### src/rtl/uart_tx_fifo.sv
// uart_tx_fifo: FIFO-buffered UART transmitter with runtime data length, parity, stop bits and baud divisor.
module uart_tx_fifo #(
    parameter int DATA_W     = 8,
    parameter int FIFO_DEPTH = 16,
    parameter int DIV_W      = 16
) (
    input  logic                          i_tx_clk,
    input  logic                          rst,
    input  logic [DATA_W-1:0]             i_data,
    input  logic                          i_data_valid,
    output logic                          o_data_ready,
    input  logic [3:0]                    i_len,
    input  logic                          i_parity_en,
    input  logic                          i_parity_ty,
    input  logic                          i_stop2,
    input  logic [DIV_W-1:0]              i_baud_div,
    output logic                          o_tx,
    output logic                          o_busy,
    output logic                          o_tx_done,
    output logic                          o_tx_er,
    output logic [$clog2(FIFO_DEPTH):0]   o_fifo_count
);
    localparam int AW = $clog2(FIFO_DEPTH);
    localparam logic [AW:0] FULL = (AW+1)'(FIFO_DEPTH);
    localparam logic [4:0] DW = 5'(DATA_W);
    localparam logic [2:0] IDLE = 3'd0, START = 3'd1, DATA = 3'd2, PARITY = 3'd3, STOP1 = 3'd4, STOP2 = 3'd5;

    logic [DATA_W-1:0] mem [FIFO_DEPTH];
    logic [AW-1:0]     wr_ptr, rd_ptr;
    logic [AW:0]       count;
    logic [2:0]        state;
    logic [DATA_W-1:0] shreg, head;
    logic [DIV_W-1:0]  cnt, div_q, div_eff;
    logic [3:0]        bit_idx, len_q;
    logic              par_en_q, par_q, stop2_q, head_par, push, pop, tick, len_ok;

    assign head         = mem[rd_ptr];
    assign push         = i_data_valid && o_data_ready;
    assign pop          = state == IDLE && count != '0;
    assign tick         = cnt == '0;
    assign len_ok       = i_len >= 4'd5 && {1'b0, i_len} <= DW;
    assign div_eff      = i_baud_div == '0 ? DIV_W'(1) : i_baud_div;
    assign o_data_ready = count < FULL;
    assign o_busy       = state != IDLE;
    assign o_fifo_count = count;

    // Parity only covers the bits actually sent for this frame's length
    always_comb begin
        head_par = i_parity_ty;
        for (int i = 0; i < DATA_W; i++)
            head_par = head_par ^ (head[i] & (i < int'(i_len)));
    end

    always_ff @(posedge i_tx_clk)
        if (push) mem[wr_ptr] <= i_data;

    always_ff @(posedge i_tx_clk) begin
        if (rst) begin
            wr_ptr    <= '0;
            rd_ptr    <= '0;
            count     <= '0;
            state     <= IDLE;
            o_tx      <= 1'b1;
            o_tx_done <= 1'b0;
            o_tx_er   <= 1'b0;
            cnt       <= '0;
            div_q     <= '0;
            bit_idx   <= '0;
            len_q     <= '0;
            shreg     <= '0;
            par_en_q  <= 1'b0;
            par_q     <= 1'b0;
            stop2_q   <= 1'b0;
        end else begin
            if (push) wr_ptr <= wr_ptr + AW'(1);
            if (pop) rd_ptr <= rd_ptr + AW'(1);
            count     <= count + (AW+1)'(push) - (AW+1)'(pop);
            o_tx_done <= 1'b0;
            o_tx_er   <= 1'b0;
            if (state != IDLE) cnt <= tick ? div_q - DIV_W'(1) : cnt - DIV_W'(1);
            case (state)
                IDLE: if (pop) begin
                    shreg    <= head;
                    len_q    <= i_len;
                    par_en_q <= i_parity_en;
                    par_q    <= head_par;
                    stop2_q  <= i_stop2;
                    div_q    <= div_eff;
                    cnt      <= div_eff - DIV_W'(1);
                    bit_idx  <= '0;
                    if (len_ok) begin
                        state <= START;
                        o_tx  <= 1'b0;
                    end else o_tx_er <= 1'b1;
                end
                START: if (tick) begin
                    state <= DATA;
                    o_tx  <= shreg[0];
                end
                DATA: if (tick) begin
                    if (bit_idx == len_q - 4'd1) begin
                        state <= par_en_q ? PARITY : STOP1;
                        o_tx  <= par_en_q ? par_q : 1'b1;
                    end else begin
                        bit_idx <= bit_idx + 4'd1;
                        shreg   <= shreg >> 1;
                        o_tx    <= shreg[1];
                    end
                end
                PARITY: if (tick) begin
                    state <= STOP1;
                    o_tx  <= 1'b1;
                end
                STOP1: if (tick) begin
                    state     <= stop2_q ? STOP2 : IDLE;
                    o_tx_done <= !stop2_q;
                end
                STOP2: if (tick) begin
                    state     <= IDLE;
                    o_tx_done <= 1'b1;
                end
                default: state <= IDLE;
            endcase
        end
    end
endmodule

### config.mk
export PLATFORM = asap7
export DESIGN_NAME = uart_tx_fifo
export DESIGN_NICKNAME = d
export VERILOG_FILES = /design/src/rtl/uart_tx_fifo.sv
export SDC_FILE = /design/constraint.sdc
export NUM_CORES = 1
export LEC_CHECK = 0
export BUFFER_PORTS_ARGS = -buffer_cell BUFx2_ASAP7_75t_R
export CAP_MARGIN = 5
export CELL_PAD_IN_SITES_DETAIL_PLACEMENT = 1
export CELL_PAD_IN_SITES_GLOBAL_PLACEMENT = 1
export CORE_UTILIZATION = 45
export CORNER = WC
export CTS_CLUSTER_SIZE = 14
export DETAILED_ROUTE_END_ITERATION = 8
export PLACE_DENSITY_LB_ADDON = 0.25
export SLEW_MARGIN = 40
export SYNTH_ARGS = -nofsm -noshare
export SYNTH_HDL_FRONTEND = slang
export SYNTH_SLANG_ARGS = --single-unit
### constraint.sdc
# times in ps, capacitances in fF
create_clock -name i_tx_clk -period 560 [get_ports i_tx_clk]
set_input_delay 84 -clock i_tx_clk [delete_from_list [all_inputs] [get_ports i_tx_clk]]
set_output_delay 84 -clock i_tx_clk [all_outputs]
set_load 1 [all_outputs]
==> results.toml <==
[timing]
worst_slack_ps = -53.5
rsz0062_at_grt = "true"
fin_crit_sh_pct = 110
finalSetupViolations = 1
relSlewSlack_pct = 48.0
clock.fmax_mhz = 1630
worst_clock_skew_ps = 12.3
post-route-min-period_ps = 613
tightest_slew_ps = 167
final-hold-violation-count = 0
slew_viol_final = 0
worst_hold_slack_ps = 10.0

[critical_path]
critPathMaxFanout = 16
cp.required_ps = 691
critPathKind = "flip-flop to flip-flop"
startpoint_type = "flip-flop"
cp-end-kind = "flip-flop"
critPathArrivalTime_ps = 744

[synth]
yosys_most_used_dff = "DFFHQNx1"
synth_nets = 1273
async_reset_ff_share_pct = 0
ys_top_cells_by_count = "DFFHQNx1, NAND2x1, AO21x1"
syn_area_per_cell_um2 = 0.126
synth_seq_cells = 202
yosysMostFrequentCell = "DFFHQNx1"
synth_top_area_share_pct = 37.8
ys_types = 35
synth_top_area_cell = "DFFHQNx1"
yosysWarnings = 1
synth_seq_area_share_pct = 37.8
synthTopCellsByArea = "DFFHQNx1, NAND2x1, OA21x2"
syn-cell-area_um2 = 156
syn_inst = 1238

[die]
die_h_um = 20.6
die_w_um = 20.6
coreArea_um2 = 341
row_count = 68
start_util_pct = 45.7
dieArea_um2 = 424
io_pins = 44

[placed_design]
gp_congestion = 0.569
io_buffers = 43
hpwl_um = 2510
placed_area_um2 = 165
dp_cells = 1430

[power]
clkPwrFrac_pct = 19.0
p_sw_share_pct = 34.3
power_mw = 1.64
p_per_area_mw_per_mm2 = 9430
pwr-share-seq_pct = 31.7
leakagePower_nw = 2170
ir_worst_vdd_mv = 3.02
pwr-share-comb_pct = 49.3
power.internal_mw = 1.08
p_sw_mw = 0.564

[clock_tree]
cts_max_path_buffers = 3
cts_sinks = 202
cts_tree = "built"
cts_root_buf = "BUFx4"
htreeDepth = 1
clkTransAtPathRegs_ps = 25
worstSkewPairLatency_ps = 146
cts_buffers = 26

[layout]
stdcell_area_um2 = 174
syn_to_final_growth_pct = 11.8
final_net_count = 1375
diodes = 0
layoutNonFillerInstCount = 1496
layout-drive-gt1-share_pct = 38.4

[routing]
final_antenna_net_count = 0
wl_per_cell_um = 2.34
firstDrtPassIters = 4
via_per_inst = 7.49
drc = 0
wl_um = 3500
drt_iter0_markers = 299
dr_total_vias = 11200

[global_routing]
grt_pass1_vias = 10400
grt-ovfl-total = 0
busiest_layer = "M2"
grtUsagem4_pct = 1.24
grt_max_degree = 30
gr-usage-m3_pct = 19.9
grtUsagem2_pct = 24.5
grt.total_usage_pct = 9.78
grt_pass1_wl_um = 5450

[job]
timing.max_cap.violations = 0

[run_status]
outcome = "complete, but fails checks"
violations = "setup timing"

[hold_path]
hold_path.class = "input pin to flip-flop"
## layout by cell type (no fill, tap or decap), drive strengths merged
| cell | n |
|---|---|
| NOR2 | 70 |
| OR4 | 11 |
| NAND3 | 4 |
| NOR3 | 1 |
| OA211 | 81 |
| OR5 | 6 |
| AND4 | 17 |
| AND2 | 34 |
| AND3 | 39 |
| OA21 | 96 |
| AND5 | 2 |
| FA | 1 |
| OR2 | 17 |
| XNOR2 | 26 |
| AOI22 | 2 |
| AO22 | 1 |
| OR3 | 48 |
| OA31 | 1 |
| AOI211 | 6 |
| INV | 98 |
| AO32 | 3 |
| AOI221 | 1 |
| XOR2 | 18 |
| NAND2 | 159 |
| DFFHQN | 202 |
| AO221 | 9 |
| BUF | 235 |
| AO33 | 5 |
| AO21 | 107 |
| AOI21 | 29 |
| OAI21 | 31 |
## kinds of logic (layout without fill, tap and decap cells)
group	count (synthesis)	after routing	synth area share [%]
AO/OA/AOI/OAI	372	372	25.6
XOR/XNOR	44	44	4.53
adder cells (fa/ha/maj)	1	1	0.131
buffers and inverters	211	333	8.33
flip-flops	202	202	37.8
AND/OR/NAND/NOR	408	408	23.6
## timing repair
action,4_1_cts,5_1_grt
setup buffers,0,1
endpoints found under the setup margin,1,5
hold buffers,9,6
gates resized for setup,2,5
pin swaps,0,0
endpoints found under the hold margin,9,6
## area by class of cell
type	count	area (um2)
inverter	97	4.32
multi-input combinational	825	84.1
clock buffer	47	7.14
timing repair buffer	188	15.5
sequential	202	58.9
clock inverter	1	0.0729
fill	2307	167
tap	136	3.97
## stage by stage
stage | setup TNS [ps] | util [%] | worst slack [ps]
2_1_floorplan | -26.8 | - | -11.1
3_3_place_gp | -38.4 | 48.4 | -32.0
3_5_place_dp | -51.7 | 48.4 | -37.3
4_1_cts | -52.8 | 50.7 | -52.8
5_1_grt | -63.3 | 51.0 | -63.2
6_report | -53.5 | 51.0 | -53.5
## power groups by stage
stage	registers (mW)	logic [mW]	clock network (mW)
finish	0.521	0.810	0.312
global route	0.525	0.848	0.327
global placement	0.532	0.789	0
floorplan	0.530	0.673	0
detailed placement	0.532	0.798	0
CTS	0.521	0.803	0.314
## flip-flops by register name (all words and copies together), names as in the netlist, 3 cells and up, named ones only
name,flops
bit_idx,4
cnt,16
div_q,16
len_q,4
mem,128
o_fifo_count,5
rd_ptr,4
shreg,8
state,3
wr_ptr,4
## final timing paths
path	startpoint	endpoint	slack (ps)	depth (start not counted)
setup / recovery	flip-flop	par_q$_SDFFE_PP0P_	-53	11
hold / removal	i_data[7]	mem[4][7]$_DFFE_PP_	10	2
setup reg to reg	flip-flop	par_q$_SDFFE_PP0P_	-53	11
hold reg to reg	mem[7][5]$_DFFE_PP_	mem[7][5]$_DFFE_PP_	83	1
## routing by layer
layer	wire length, um	vias up	share of wire, %
M1	-	4399	-
M2	1520	6280	43
M3	1690	453	48
M4	222	75	6.3
M5	80	0	2.3
M6	0	0	0
M7	0	-	0
## worst max-delay path: stages, from the launching register on
cell	delay, ps
DFFHQNx3	130
BUFx12f	47
BUFx12f	31
NAND2x1	15
OA211x2	41
OA21x2	33
OAI21x1	21
AO21x1	46
XOR2x2	56
XNOR2x2	55
OA211x2	53
OR5x1	66
No activity file was read; power rests on OpenSTA's default activity.
